File: src/rtl/tone_pkg.sv
// rtl/tone_pkg.sv - note table, tolerance, lock threshold, encodings and window classifier
package tone_pkg;

    localparam int TOL_SHIFT    = 5;
    localparam int LOCK_MATCHES = 4;

    typedef enum logic [2:0] {
        NOTE_NONE = 3'd0,
        NOTE_DO   = 3'd1,
        NOTE_RE   = 3'd2,
        NOTE_MI   = 3'd3,
        NOTE_FA   = 3'd4,
        NOTE_SO   = 3'd5,
        NOTE_LA   = 3'd6,
        NOTE_XI   = 3'd7
    } note_e;

    typedef enum logic [1:0] {
        ST_IDLE    = 2'd0,
        ST_FIRST   = 2'd1,
        ST_ACQUIRE = 2'd2,
        ST_LOCKED  = 2'd3
    } state_e;

    // Nominal half-periods in clk cycles, indexed by note_id.
    localparam logic [7:1][15:0] NOMINAL = {
        16'd25310, 16'd28411, 16'd31889, 16'd35792,
        16'd37920, 16'd42569, 16'd47775
    };

    // Seven parallel window compares; the mi and fa windows touch, so the lower note_id wins.
    function automatic logic [2:0] classify(input logic [15:0] h, input int scale);
        logic [2:0]  cls;
        logic [15:0] nom;
        logic [15:0] tol;
        cls = 3'd0;
        for (int k = 7; k >= 1; k--) begin
            nom = NOMINAL[k] >> scale;
            tol = nom >> TOL_SHIFT;
            if ((h >= nom - tol) && (h <= nom + tol)) begin
                cls = 3'(k);
            end
        end
        return cls;
    endfunction

endpackage

File: src/rtl/tone_edge_sync.sv
// rtl/tone_edge_sync.sv - two-flop synchronizer with either-polarity edge detect
module tone_edge_sync (
    input  logic clk,
    input  logic rst,
    input  logic din,
    output logic dout,
    output logic edge_det
);

    logic s1;
    logic s2;
    logic prev;

    always_ff @(posedge clk) begin
        if (rst) begin
            s1   <= 1'b0;
            s2   <= 1'b0;
            prev <= 1'b0;
        end else begin
            s1   <= din;
            s2   <= s1;
            prev <= s2;
        end
    end

    assign dout     = s2;
    assign edge_det = s2 ^ prev;

endmodule

File: src/rtl/tone_decoder.sv
// rtl/tone_decoder.sv - measures tone_in half-period and locks onto one of seven notes
module tone_decoder
    import tone_pkg::*;
#(
    parameter int          SCALE   = 0,
    parameter logic [15:0] CNT_MAX = 16'hFFFF
) (
    input  logic        clk,
    input  logic        rst,
    input  logic        tone_in,
    output logic [2:0]  note_id,
    output logic        note_valid,
    output logic        note_change,
    output logic [15:0] half_period
);

    logic        sync_unused;
    logic        edge_det;
    logic [15:0] cnt;
    logic        sat;
    logic [2:0]  cls;

    state_e      state;
    state_e      state_n;
    logic [2:0]  cand;
    logic [2:0]  cand_n;
    logic [2:0]  match;
    logic [2:0]  match_n;
    logic [2:0]  note_n;

    tone_edge_sync u_sync (
        .clk      (clk),
        .rst      (rst),
        .din      (tone_in),
        .dout     (sync_unused),
        .edge_det (edge_det)
    );

    always_ff @(posedge clk) begin
        if (rst) begin
            cnt         <= 16'd0;
            half_period <= 16'd0;
        end else if (edge_det) begin
            cnt         <= 16'd1;
            half_period <= cnt;
        end else if (cnt != CNT_MAX) begin
            cnt <= cnt + 16'd1;
        end
    end

    assign sat = (cnt == CNT_MAX);
    assign cls = classify(cnt, SCALE);

    always_comb begin
        state_n = state;
        cand_n  = cand;
        match_n = match;
        note_n  = note_id;
        if (edge_det) begin
            unique case (state)
                ST_IDLE: begin
                    state_n = ST_FIRST;
                end
                ST_FIRST, ST_ACQUIRE: begin
                    state_n = ST_ACQUIRE;
                    if ((cls != NOTE_NONE) && (cls == cand)) begin
                        match_n = match + 3'd1;
                    end else begin
                        cand_n  = cls;
                        match_n = {2'b00, cls != NOTE_NONE};
                    end
                    if (match_n == 3'(LOCK_MATCHES)) begin
                        state_n = ST_LOCKED;
                        note_n  = cand_n;
                    end
                end
                ST_LOCKED: begin
                    if (cls != cand) begin
                        state_n = ST_ACQUIRE;
                        note_n  = NOTE_NONE;
                        cand_n  = cls;
                        match_n = {2'b00, cls != NOTE_NONE};
                    end
                end
            endcase
        end else if (sat) begin
            // An edge in the saturation cycle takes the branch above instead.
            state_n = ST_IDLE;
            note_n  = NOTE_NONE;
            cand_n  = 3'd0;
            match_n = 3'd0;
        end
    end

    always_ff @(posedge clk) begin
        if (rst) begin
            state       <= ST_IDLE;
            cand        <= 3'd0;
            match       <= 3'd0;
            note_id     <= 3'd0;
            note_valid  <= 1'b0;
            note_change <= 1'b0;
        end else begin
            state       <= state_n;
            cand        <= cand_n;
            match       <= match_n;
            note_id     <= note_n;
            note_valid  <= (state_n == ST_LOCKED);
            note_change <= (note_n != note_id);
        end
    end

endmodule

File: config.mk
export PLATFORM = asap7
export DESIGN_NAME = tone_decoder
export DESIGN_NICKNAME = d
export VERILOG_FILES = /design/src/rtl/tone_pkg.sv /design/src/rtl/tone_edge_sync.sv /design/src/rtl/tone_decoder.sv
export SDC_FILE = /design/constraint.sdc
export NUM_CORES = 1
export LEC_CHECK = 0
export ABC_AREA = 1
export BUFFER_PORTS_ARGS = -buffer_cell BUFx3_ASAP7_75t_R
export CAP_MARGIN = 20
export CORE_AREA = 1 1 11.9 12.1
export CORNER = BC
export CTS_CLUSTER_DIAMETER = 10
export DETAILED_ROUTE_END_ITERATION = 8
export DIE_AREA = 0 0 12.9 13.1
export GPL_TIMING_DRIVEN = 0
export PLACE_DENSITY_LB_ADDON = 0.12
export SETUP_SLACK_MARGIN = 50.0
export SLEW_MARGIN = 20
export SYNTH_ARGS = -nofsm -noshare
export SYNTH_HDL_FRONTEND = slang
export SYNTH_SLANG_ARGS = --single-unit
File: constraint.sdc
# times in ps, capacitances in fF
create_clock -name clk -period 540 [get_ports clk]
set_input_delay 27 -clock clk [delete_from_list [all_inputs] [get_ports clk]]
set_output_delay 27 -clock clk [all_outputs]
set_load 2 [all_outputs]
==> results of run 1 <==
## worst register-to-register path, stage by stage, from the launching register on
cell,delay (ps)
DFFHQNx1,63
NOR2x2,30
INVx1,32
NOR3x1,19
AOI21x1,20
INVx4,8
NAND2x2,12
NAND2x2,11
OAI21x1,20
XNOR2x2,33
NAND2x2,14
NOR3x2,15
NAND3x1,19
AOI21x1,12
NOR2x1,9
NOR2x1,10
AOI21x1,9
## worst paths after layout
kind                                      startpoint                endpoint  slack, ps
worst max-delay path             cnt[6]$_SDFFE_PP0P_  note_change$_SDFF_PP0_        195
worst min-delay path                             rst  note_change$_SDFF_PP0_         10
worst max register to register   cnt[6]$_SDFFE_PP0P_  note_change$_SDFF_PP0_        195
worst min register to register  u_sync.s1$_SDFF_PP0_  u_sync.dout$_SDFF_PP0_         34
## report_power, final
group	internal, W	switching [W]	total [W]
clock	0.0000411	0.0000483	0.0000894
combinational	0.0000189	0.0000223	0.0000412
sequential	0.000140	0.00000297	0.000143
total	0.000200	0.0000735	0.000273
## cells in the mapped netlist, types with 10 or more instances
cell	number
NAND2x1	65
OAI21x1	30
NAND2x2	10
AND2x2	21
OA21x2	45
AOI21x1	30
NOR2x1	73
NAND3x1	13
DFFHQNx1	48
NOR2x2	12
AO21x1	12
AND3x1	15
INVx1	71
## flip-flops by register name, summed over array words and instances, names as in the netlist
name / flops
u_sync.s1: 1
state: 2
match: 3
u_sync.prev: 1
cand: 3
u_sync.dout: 1
note_id: 3
half_period: 16
note_change: 1
note_valid: 1
cnt: 16
## what timing repair did
item                                   in CTS  in global routing
resized for setup                           0                  0
endpoints found under the hold margin       5                  1
hold buffers                                2                  1
## cells by family after synthesis
group                     synth area share (%)
AOI/OAI and AO/OA                         24.0
buffers and inverters                     10.7
and+or+nand+nor                           38.7
xor gates and xnor gates                  2.23
DFF                                       24.3
## layer usage
layer  vias to the layer above  track usage (%)
M1                        1649                -
M3                          98             17.4
M7                           -                0
M5                           0             1.96
M4                          23             1.94
M2                        2100             18.5
M6                           0                0
## per-stage QoR
stage	utilization (%)	hold WS (ps)	cells	setup WS [ps]	area (sq um)
6_report	53.8	9.56	617	195	63.0
5_1_grt	53.8	9.76	617	181	63.0
4_1_cts	53.7	1.50	616	196	62.9
3_5_place_dp	52.7	33.9	606	194	61.8
3_3_place_gp	52.7	33.2	606	193	61.8
2_1_floorplan	-	29.2	504	224	57.6
## final cells by class
class | instances | area, sq um | area share (%)
clock inverter | 1 | 0.117 | 0.185
tap | 80 | 2.33 | 3.70
multi-input combinational | 355 | 37.4 | 59.3
clock buffer | 7 | 0.860 | 1.37
buffer | 17 | 2.03 | 3.22
inverter | 84 | 4.16 | 6.59
sequential | 48 | 14.0 | 22.2
timing repair buffer | 25 | 2.14 | 3.40
==> flow_summary.json, run 1 <==
{
  "drv_slew": 0,
  "synthesis.area_sq_um": 57.6,
  "place_hpwl_microns": 892,
  "finalCriticalPeriod_ps": 345,
  "outcome": "complete, no violations",
  "drv_cap": 0,
  "initial_core_util_pct": 49.1,
  "grt_max_degree": 16,
  "critPathCaptureType": "flip-flop",
  "async_reset_ff_share_pct": 0,
  "hold_violations": 0,
  "worst_ir_drop_vdd_v": 0.00147,
  "synth_fp_nets": 507,
  "finalSetupViolations": 0,
  "drt_first_pass_iters": 4,
  "start_kind": "flip-flop",
  "clockRootBuffer": "BUFx4",
  "vias": 3870,
  "cts_tree": "built",
  "h-tree-depth": 2,
  "final_layout_size_suffix_gt1_share_pct": 31.7,
  "p_per_area_nw_per_um2": 4340,
  "num_io_pins": 24,
  "grt_overflow_total": 0,
  "skew_ps": 3.83,
  "avgViaCountPerCell": 6.27,
  "crit_arrival_ps": 380,
  "avgSynthCellArea_sq_um": 0.114,
  "core_sq_um": 117,
  "filler_cell_count": 667,
  "synth_top_area_cell": "DFFHQNx1",
  "grt_pass1_wl_mm": 1.75,
  "postRouteAntennaNets": 0,
  "routed-wl-m4_microns": 49,
  "required_ps": 576,
  "fmax_mhz": 2900,
  "tightest_slew_ps": 68.8,
  "diodes": 0,
  "leakage_nw": 43.5,
  "yosys-top-cells-area": "DFFHQNx1, NOR2x1, NAND2x1",
  "drc_errors": 0,
  "synth_cell_types": 30,
  "post-route-period-util_pct": 63.8,
  "crit_type": "flip-flop to flip-flop",
  "cp_num_buf_inv": 2,
  "path_depth": 16,
  "globalRouteTotalUtil_pct": 8.21,
  "hold_class": "input port to flip-flop",
  "yosysSeqAreaShare_pct": 24.3,
  "clkTransAtPathRegs_ps": 22,
  "syn2layout_area_growth_pct": 9.47,
  "die_h_microns": 13.1,
  "clock_latency_ps": 46,
  "nNetsFinal": 539,
  "fp.dieW_microns": 12.9,
  "cts_buffer_depth": 2,
  "grt_pass1_vias": 3732,
  "final_common_cell": "NOR2x1",
  "holdPathStages": 3,
  "die-area_sq_um": 169,
  "rows": 40,
  "rsz0062_at_grt": "false",
  "clock-sinks": 48,
  "crit_slowest_cell": "DFFHQNx1",
  "ys_warn_count": 1,
  "mostFrequentLayoutCells": "NOR2x1, INVx1, NAND2x1",
  "wl_m2_microns": 451,
  "wl_m3_microns": 549,
  "gp_congestion": 0.589,
  "drtIter0Drc": 72,
  "fin_tns_setup_ps": 0,
  "synthCells": 504,
  "yosys_most_used_dff": "DFFHQNx1",
  "synth_top_area_share_pct": 24.3,
  "cts_setup_buffers": 0,
  "cpLargestDelayFamily": "simple AND/OR/NAND/NOR gates",
  "cpPeakStageDelay_ps": 63,
  "avgRoutedWirePerCell_microns": 1.74,
  "path_cells": "NOR2x2 -> INVx1 -> NOR3x1 -> AOI21x1 -> INVx4 -> NAND2x2 -> NAND2x2 -> OAI21x1 -> XNOR2x2 -> NAND2x2 -> NOR3x2 -> NAND3x1 -> AOI21x1 -> NOR2x1 -> NOR2x1 -> AOI21x1",
  "topRoutingLayerUsed": "M5",
  "synth-seq-cells": 48,
  "power_w": 0.000273,
  "cp_max_fo": 10,
  "r2r_cells": 16,
  "wl_mm": 1.08,
  "slew_headroom_pct": 78.5,
  "cts-buffers-inserted": 5,
  "io_buffers": 22
}
Note: power is estimated with default switching activity, not from simulation.
==> run 2, diff against run 1 <==
--- a/config.mk
+++ b/config.mk
@@ -5,14 +5,14 @@
 export SDC_FILE = /design/constraint.sdc
 export NUM_CORES = 1
 export LEC_CHECK = 0
-export ABC_AREA = 1
+export ABC_AREA = 0
 export BUFFER_PORTS_ARGS = -buffer_cell BUFx3_ASAP7_75t_R
 export CAP_MARGIN = 20
-export CORE_AREA = 1 1 11.9 12.1
+export CORE_AREA = 1 1 11 11.2
 export CORNER = BC
 export CTS_CLUSTER_DIAMETER = 10
 export DETAILED_ROUTE_END_ITERATION = 8
-export DIE_AREA = 0 0 12.9 13.1
+export DIE_AREA = 0 0 12 12.2
 export GPL_TIMING_DRIVEN = 0
 export PLACE_DENSITY_LB_ADDON = 0.12
 export SETUP_SLACK_MARGIN = 50.0
==> constraint.sdc (replaced) <==
# times in ps, capacitances in fF
create_clock -name clk -period 340 [get_ports clk]
set_input_delay 17 -clock clk [delete_from_list [all_inputs] [get_ports clk]]
set_output_delay 17 -clock clk [all_outputs]
set_load 2 [all_outputs]
==> flow_summary.json, run 2 <==
{
  "yosys-top-cells-area": "DFFHQNx1, NAND2x1, OA211x2",
  "synthesis.area_sq_um": 48.3,
  "cts_tree": "built",
  "synth_top_area_share_pct": 29.0,
  "diodes": 0,
  "synthCells": 396,
  "cp-endpoint": "note_valid$_SDFF_PP0_",
  "clkTransAtPathRegs_ps": 33,
  "die_h_microns": 12.2,
  "clockRootBuffer": "BUFx2",
  "finalCriticalPeriod_ps": 334,
  "synth_fp_nets": 399,
  "wl_mm": 1.02,
  "clock_latency_ps": 44,
  "grt_pass1_vias": 3396,
  "avgViaCountPerCell": 7.03,
  "leakage_nw": 41.8,
  "crit_start": "cnt[8]$_SDFFE_PP0P_",
  "rsz0062_at_grt": "true",
  "critPathCaptureType": "flip-flop",
  "synth_top_area_cell": "DFFHQNx1",
  "busiest_layer": "M3",
  "place_hpwl_microns": 777,
  "io_buffers": 23,
  "slew_headroom_pct": 84.8,
  "p_comb_share_pct": 16.0,
  "place_ws_ps": -9.36,
  "timing.rr.start": "cnt[8]$_SDFFE_PP0P_",
  "ys_warn_count": 1,
  "hold_violations": 0,
  "skew_ps": 4.90,
  "hold_class": "input port to flip-flop",
  "yosysSeqAreaShare_pct": 29.0,
  "timing.rr.end": "note_valid$_SDFF_PP0_",
  "postRouteAntennaNets": 0,
  "drtIter0Drc": 75,
  "avgSynthCellArea_sq_um": 0.122,
  "core_sq_um": 99.3,
  "synth_commonest_cells": "DFFHQNx1, INVx1, NAND2x1",
  "cts_buffer_depth": 2,
  "r2r_setup_slack_ps": 6,
  "use_m2_pct": 17.8,
  "gp_congestion": 0.559,
  "grt_use_m3_pct": 18.8,
  "final_layout_size_suffix_gt1_share_pct": 41.3,
  "drc_errors": 0,
  "top_regs": "cnt: 16 flops, half_period: 16 flops",
  "synth_cell_types": 40,
  "required_ps": 374,
  "async_reset_ff_share_pct": 0,
  "grt_max_degree": 15,
  "grt_overflow_total": 0,
  "start_kind": "flip-flop",
  "syn2layout_area_growth_pct": 15.8,
  "h-tree-depth": 2,
  "setup_ws_ps": 6.34,
  "swShare_pct": 28.7,
  "yosys_most_used_dff": "DFFHQNx1",
  "rows": 37,
  "vias": 3686,
  "clock-sinks": 48,
  "final_common_cell": "BUFx3",
  "drt_first_pass_iters": 4,
  "clkPwrFrac_pct": 25.2,
  "drv_cap": 0,
  "filler_cell_count": 570,
  "fin_util_pct": 56.4,
  "fmax_mhz": 3000,
  "cts-buffers-inserted": 5,
  "finalSetupViolations": 0,
  "num_io_pins": 24,
  "die-area_sq_um": 146,
  "crit_type": "flip-flop to flip-flop",
  "seq_power_share_pct": 58.8,
  "mostFrequentLayoutCells": "BUFx3, INVx1, DFFHQNx1",
  "r2r_cells": 13,
  "post-route-period-util_pct": 98.1,
  "p_per_area_nw_per_um2": 6840,
  "tightest_slew_ps": 48.6,
  "crit_arrival_ps": 367,
  "initial_core_util_pct": 48.7,
  "grt_pass1_wl_mm": 1.63,
  "power_w": 0.000383,
  "fp.dieW_microns": 12,
  "globalRouteTotalUtil_pct": 8.40,
  "p_sw_w": 0.000110,
  "drv_slew": 0,
  "cp_max_fo": 10,
  "fin_tns_setup_ps": 0,
  "avgRoutedWirePerCell_microns": 1.94,
  "nNetsFinal": 453,
  "outcome": "complete, no violations",
  "worst_ir_drop_vdd_v": 0.00226,
  "internal_power_w": 0.000273,
  "gr-usage-m4_pct": 1.63,
  "synth-seq-cells": 48
}
run 2: cell count changes in the layout (fill, tap and decap cells not counted), sizes merged, moves of 12 or more:
cell and delta:
AND3 +12, AND4 +13, AOI21 -16, BUF +35, INV -35, NAND2 -44, NOR2 -67, OA21 -34
OA211 +15, OAI21 -24, OR2 +13, OR3 +22
run 2: layout make-up:
cell class | count | area, sq um | share of cell area [%]
multi-input cells | 268 | 30.0 | 53.5
flip-flops and latches | 48 | 14.0 | 25.0
repair buffers | 47 | 4.32 | 7.71
plain buffers | 32 | 2.96 | 5.29
well taps | 74 | 2.16 | 3.85
inverters | 48 | 2.10 | 3.75
clock buffers | 5 | 0.365 | 0.651
clock inverters | 2 | 0.146 | 0.260
run 2: per-stage QoR:
stage | std cells | hold slack, ps | area, sq um
6_report | 524 | 3.36 | 56.0
2_1_floorplan | 396 | 19.2 | 48.6
3_5_place_dp | 493 | 30.1 | 52.8
4_1_cts | 520 | 2.94 | 55.6
3_3_place_gp | 493 | 30.0 | 52.8
5_1_grt | 524 | 3.14 | 56.0
run 2: cells by family (layout without fill, tap and decap cells):
| kind of cell | count (synthesis) | in the layout | synth area share, % |
|---|---|---|---|
| flops | 48 | 48 | 29.0 |
| compound gates | 95 | 95 | 25.9 |
| simple gates | 164 | 164 | 32.2 |
| xor+xnor | 9 | 9 | 2.99 |
| buf+inv | 80 | 134 | 9.98 |
run 2: how the worst min path moves through the flow:
stage | end | cells after the start | slack, ps | from
after CTS | note_id[2]$_SDFF_PP0_ | 3 | 3 | rst
after detailed placement | u_sync.s1$_SDFF_PP0_ | 2 | 30 | tone_in
after floorplan | u_sync.s1$_SDFF_PP0_ | 1 | 19 | tone_in
final | note_id[2]$_SDFF_PP0_ | 3 | 3 | rst
after global routing | u_sync.s1$_SDFF_PP0_ | 4 | 3 | tone_in
after global placement | u_sync.s1$_SDFF_PP0_ | 2 | 30 | tone_in
run 2: power by group through the flow:
stage / Combinational (W) / Clock [W] / Sequential [W]
after global routing: 0.0000640 / 0.000102 / 0.000226
after floorplan: 0.0000455 / 0 / 0.000233
after global placement: 0.0000588 / 0 / 0.000233
after CTS: 0.0000614 / 0.0000974 / 0.000225
after detailed placement: 0.0000589 / 0 / 0.000233
final: 0.0000611 / 0.0000965 / 0.000225
run 2: what timing repair did:
item                                    4_1_cts  5_1_grt
setup buffers                                18        4
resized for setup                            14        1
hold buffers                                  2        0
endpoints found under the setup margin       13       13
endpoints found under the hold margin         1        0
pin swaps                                    13        7
run 2: worst max-delay path, cell delays in order, from the launching register on:
cell and delay (ps):
DFFHQNx1 40, BUFx2 24, BUFx2 29, AND4x1 24
AO32x1 21, AOI21x1 11, OR5x1 36, BUFx6f 16
AO22x2 18, OR4x1 25, BUFx6f 16, OR2x2 18
OA211x2 33, NOR3x2 10
run 2: routing by layer:
metal	part of all wire (%)	wire length, microns	up-vias
M3	54	548	137
M7	0	0	-
M6	0	0	0
M4	4.9	50	27
M5	2.6	26	0
M2	39	392	2020
M1	-	-	1502
==> run 3, diff against run 2 <==
--- a/config.mk
+++ b/config.mk
@@ -14,7 +14,7 @@
 export DETAILED_ROUTE_END_ITERATION = 8
 export DIE_AREA = 0 0 12 12.2
 export GPL_TIMING_DRIVEN = 0
-export PLACE_DENSITY_LB_ADDON = 0.12
+export PLACE_DENSITY = 0.68
 export SETUP_SLACK_MARGIN = 50.0
 export SLEW_MARGIN = 20
 export SYNTH_ARGS = -nofsm -noshare
==> flow_summary.json, run 3 (same netlist as run 2, synthesis figures left out) <==
{
  "outcome": "complete, no violations",
  "rsz0062_at_grt": "true",
  "mostFrequentLayoutCells": "BUFx3, INVx1, DFFHQNx1",
  "cp_num_buf_inv": 3,
  "vias": 3826,
  "place_hpwl_microns": 774,
  "cts_tree": "built",
  "avgViaCountPerCell": 7.19,
  "drv_cap": 0,
  "diodes": 0,
  "clockRootBuffer": "BUFx2",
  "postRouteAntennaNets": 0,
  "drv_slew": 0,
  "critPathCaptureType": "flip-flop",
  "cts-buffers-inserted": 5,
  "die-area_sq_um": 146,
  "grt_overflow_total": 0,
  "finalCriticalPeriod_ps": 339,
  "h-tree-depth": 2,
  "cp_max_fo": 10,
  "globalRouteTotalUtil_pct": 8.76,
  "die_h_microns": 12.2,
  "hold_class": "input port to flip-flop",
  "drtIter0Drc": 100,
  "fp.dieW_microns": 12,
  "hold_violations": 0,
  "p_sw_w": 0.000117,
  "core_sq_um": 99.3,
  "rows": 37,
  "syn2layout_area_growth_pct": 17.7,
  "post-route-period-util_pct": 99.6,
  "grt_pass1_vias": 3531,
  "top_regs": "cnt: 16 flops, half_period: 16 flops",
  "worst_ir_drop_vdd_v": 0.00219,
  "drt_first_pass_iters": 4,
  "clkTransAtPathRegs_ps": 36,
  "num_io_pins": 24,
  "cpLargestDelayFamily": "simple AND/OR/NAND/NOR gates",
  "required_ps": 374,
  "power_w": 0.000394,
  "clkPwrFrac_pct": 27.2,
  "leakage_nw": 42.9,
  "final_layout_size_suffix_gt1_share_pct": 42.6,
  "cpPeakStageDelay_ps": 54,
  "wl_mm": 1.03,
  "clock_latency_ps": 45,
  "slew_headroom_pct": 84.4,
  "start_kind": "flip-flop",
  "io_buffers": 23,
  "initial_core_util_pct": 48.7,
  "fin_util_pct": 57.3,
  "internal_power_w": 0.000277,
  "fmax_mhz": 2950,
  "drc_errors": 0,
  "swShare_pct": 29.7,
  "nNetsFinal": 460,
  "cts_buffer_depth": 2,
  "tightest_slew_ps": 49.9,
  "crit_arrival_ps": 373,
  "crit_slowest_cell": "DFFHQNx1",
  "grt_pass1_wl_mm": 1.70,
  "crit_type": "flip-flop to flip-flop",
  "avgRoutedWirePerCell_microns": 1.94,
  "clock-sinks": 48,
  "grt_max_degree": 17,
  "path_cells": "BUFx2 -> OR4x1 -> OAI21x1 -> AOI21x1 -> OR5x1 -> BUFx6f -> AO22x2 -> OR4x1 -> BUFx6f -> OR2x2 -> OA211x2 -> NOR3x2",
  "finalSetupViolations": 0,
  "gp_congestion": 0.579,
  "p_comb_share_pct": 15.6,
  "skew_ps": 4.87,
  "final_common_cell": "BUFx3",
  "seq_power_share_pct": 57.2,
  "p_per_area_nw_per_um2": 6920
}
-- run 3: tightest hold or removal path, stage by stage --
cell	delay [ps]
BUFx2	11
BUFx3	11
BUFx2	12
AND2x2	13
-- run 3: power groups by stage --
| stage | clock (W) | sequential (W) | combinational (W) |
|---|---|---|---|
| final | 0.000107 | 0.000225 | 0.0000614 |
| after global routing | 0.000114 | 0.000226 | 0.0000647 |
| after CTS | 0.000110 | 0.000225 | 0.0000615 |
| after detailed placement | 0 | 0.000233 | 0.0000590 |
| after global placement | 0 | 0.000233 | 0.0000589 |
| after floorplan | 0 | 0.000233 | 0.0000455 |
-- run 3: final cells by class --
class,instances,area [sq um]
buffer,32,3.09
multi-input combinational,268,29.9
inverter,48,2.10
clock buffer,5,0.365
tap,74,2.16
fill,555,42.4
timing repair buffer,54,4.84
clock inverter,3,0.467
sequential,48,14.0
-- run 3: final timing paths --
kind | startpoint | end | slack (ps) | depth (start not counted)
hold / removal | tone_in | u_sync.s1$_SDFF_PP0_ | 4 | 4
hold reg to reg | u_sync.s1$_SDFF_PP0_ | u_sync.dout$_SDFF_PP0_ | 35 | 1
setup reg to reg | cnt[11]$_SDFFE_PP0P_ | note_valid$_SDFF_PP0_ | 1 | 12
setup / recovery | cnt[11]$_SDFFE_PP0P_ | note_valid$_SDFF_PP0_ | 1 | 12
-- run 3: stage by stage --
stage / hold WS [ps] / cells / setup WS [ps] / cell area (sq um) / TNS, ps
final: 3.63 / 532 / 1.22 / 56.9 / 0
after global routing: 1.06 / 532 / -5.58 / 56.9 / -11.4
after CTS: 0.850 / 524 / 4.47 / 56.1 / 0
after detailed placement: 30.2 / 493 / -9.40 / 52.8 / -17.7
after global placement: 30.0 / 493 / -9.50 / 52.8 / -17.9
after floorplan: 19.2 / 396 / 10.5 / 48.6 / 0
-- run 3: layer usage --
layer  wire length (microns)  track usage (%)  vias up
M7                         0                0        -
M6                         0                0        0
M2                       384             19.7     2034
M4                        95             2.00       34
M1                         -                -     1517
M5                        32             2.42        0
M3                       518             18.3      241
-- run 3: what timing repair did --
action / CTS / global route
endpoints found under the hold margin: 1 / 1
setup endpoints to repair: 13 / 13
hold buffers: 2 / 1
pin swaps: 18 / 7
cloned: 1 / 0
setup buffers: 20 / 7
resized for setup: 16 / 5
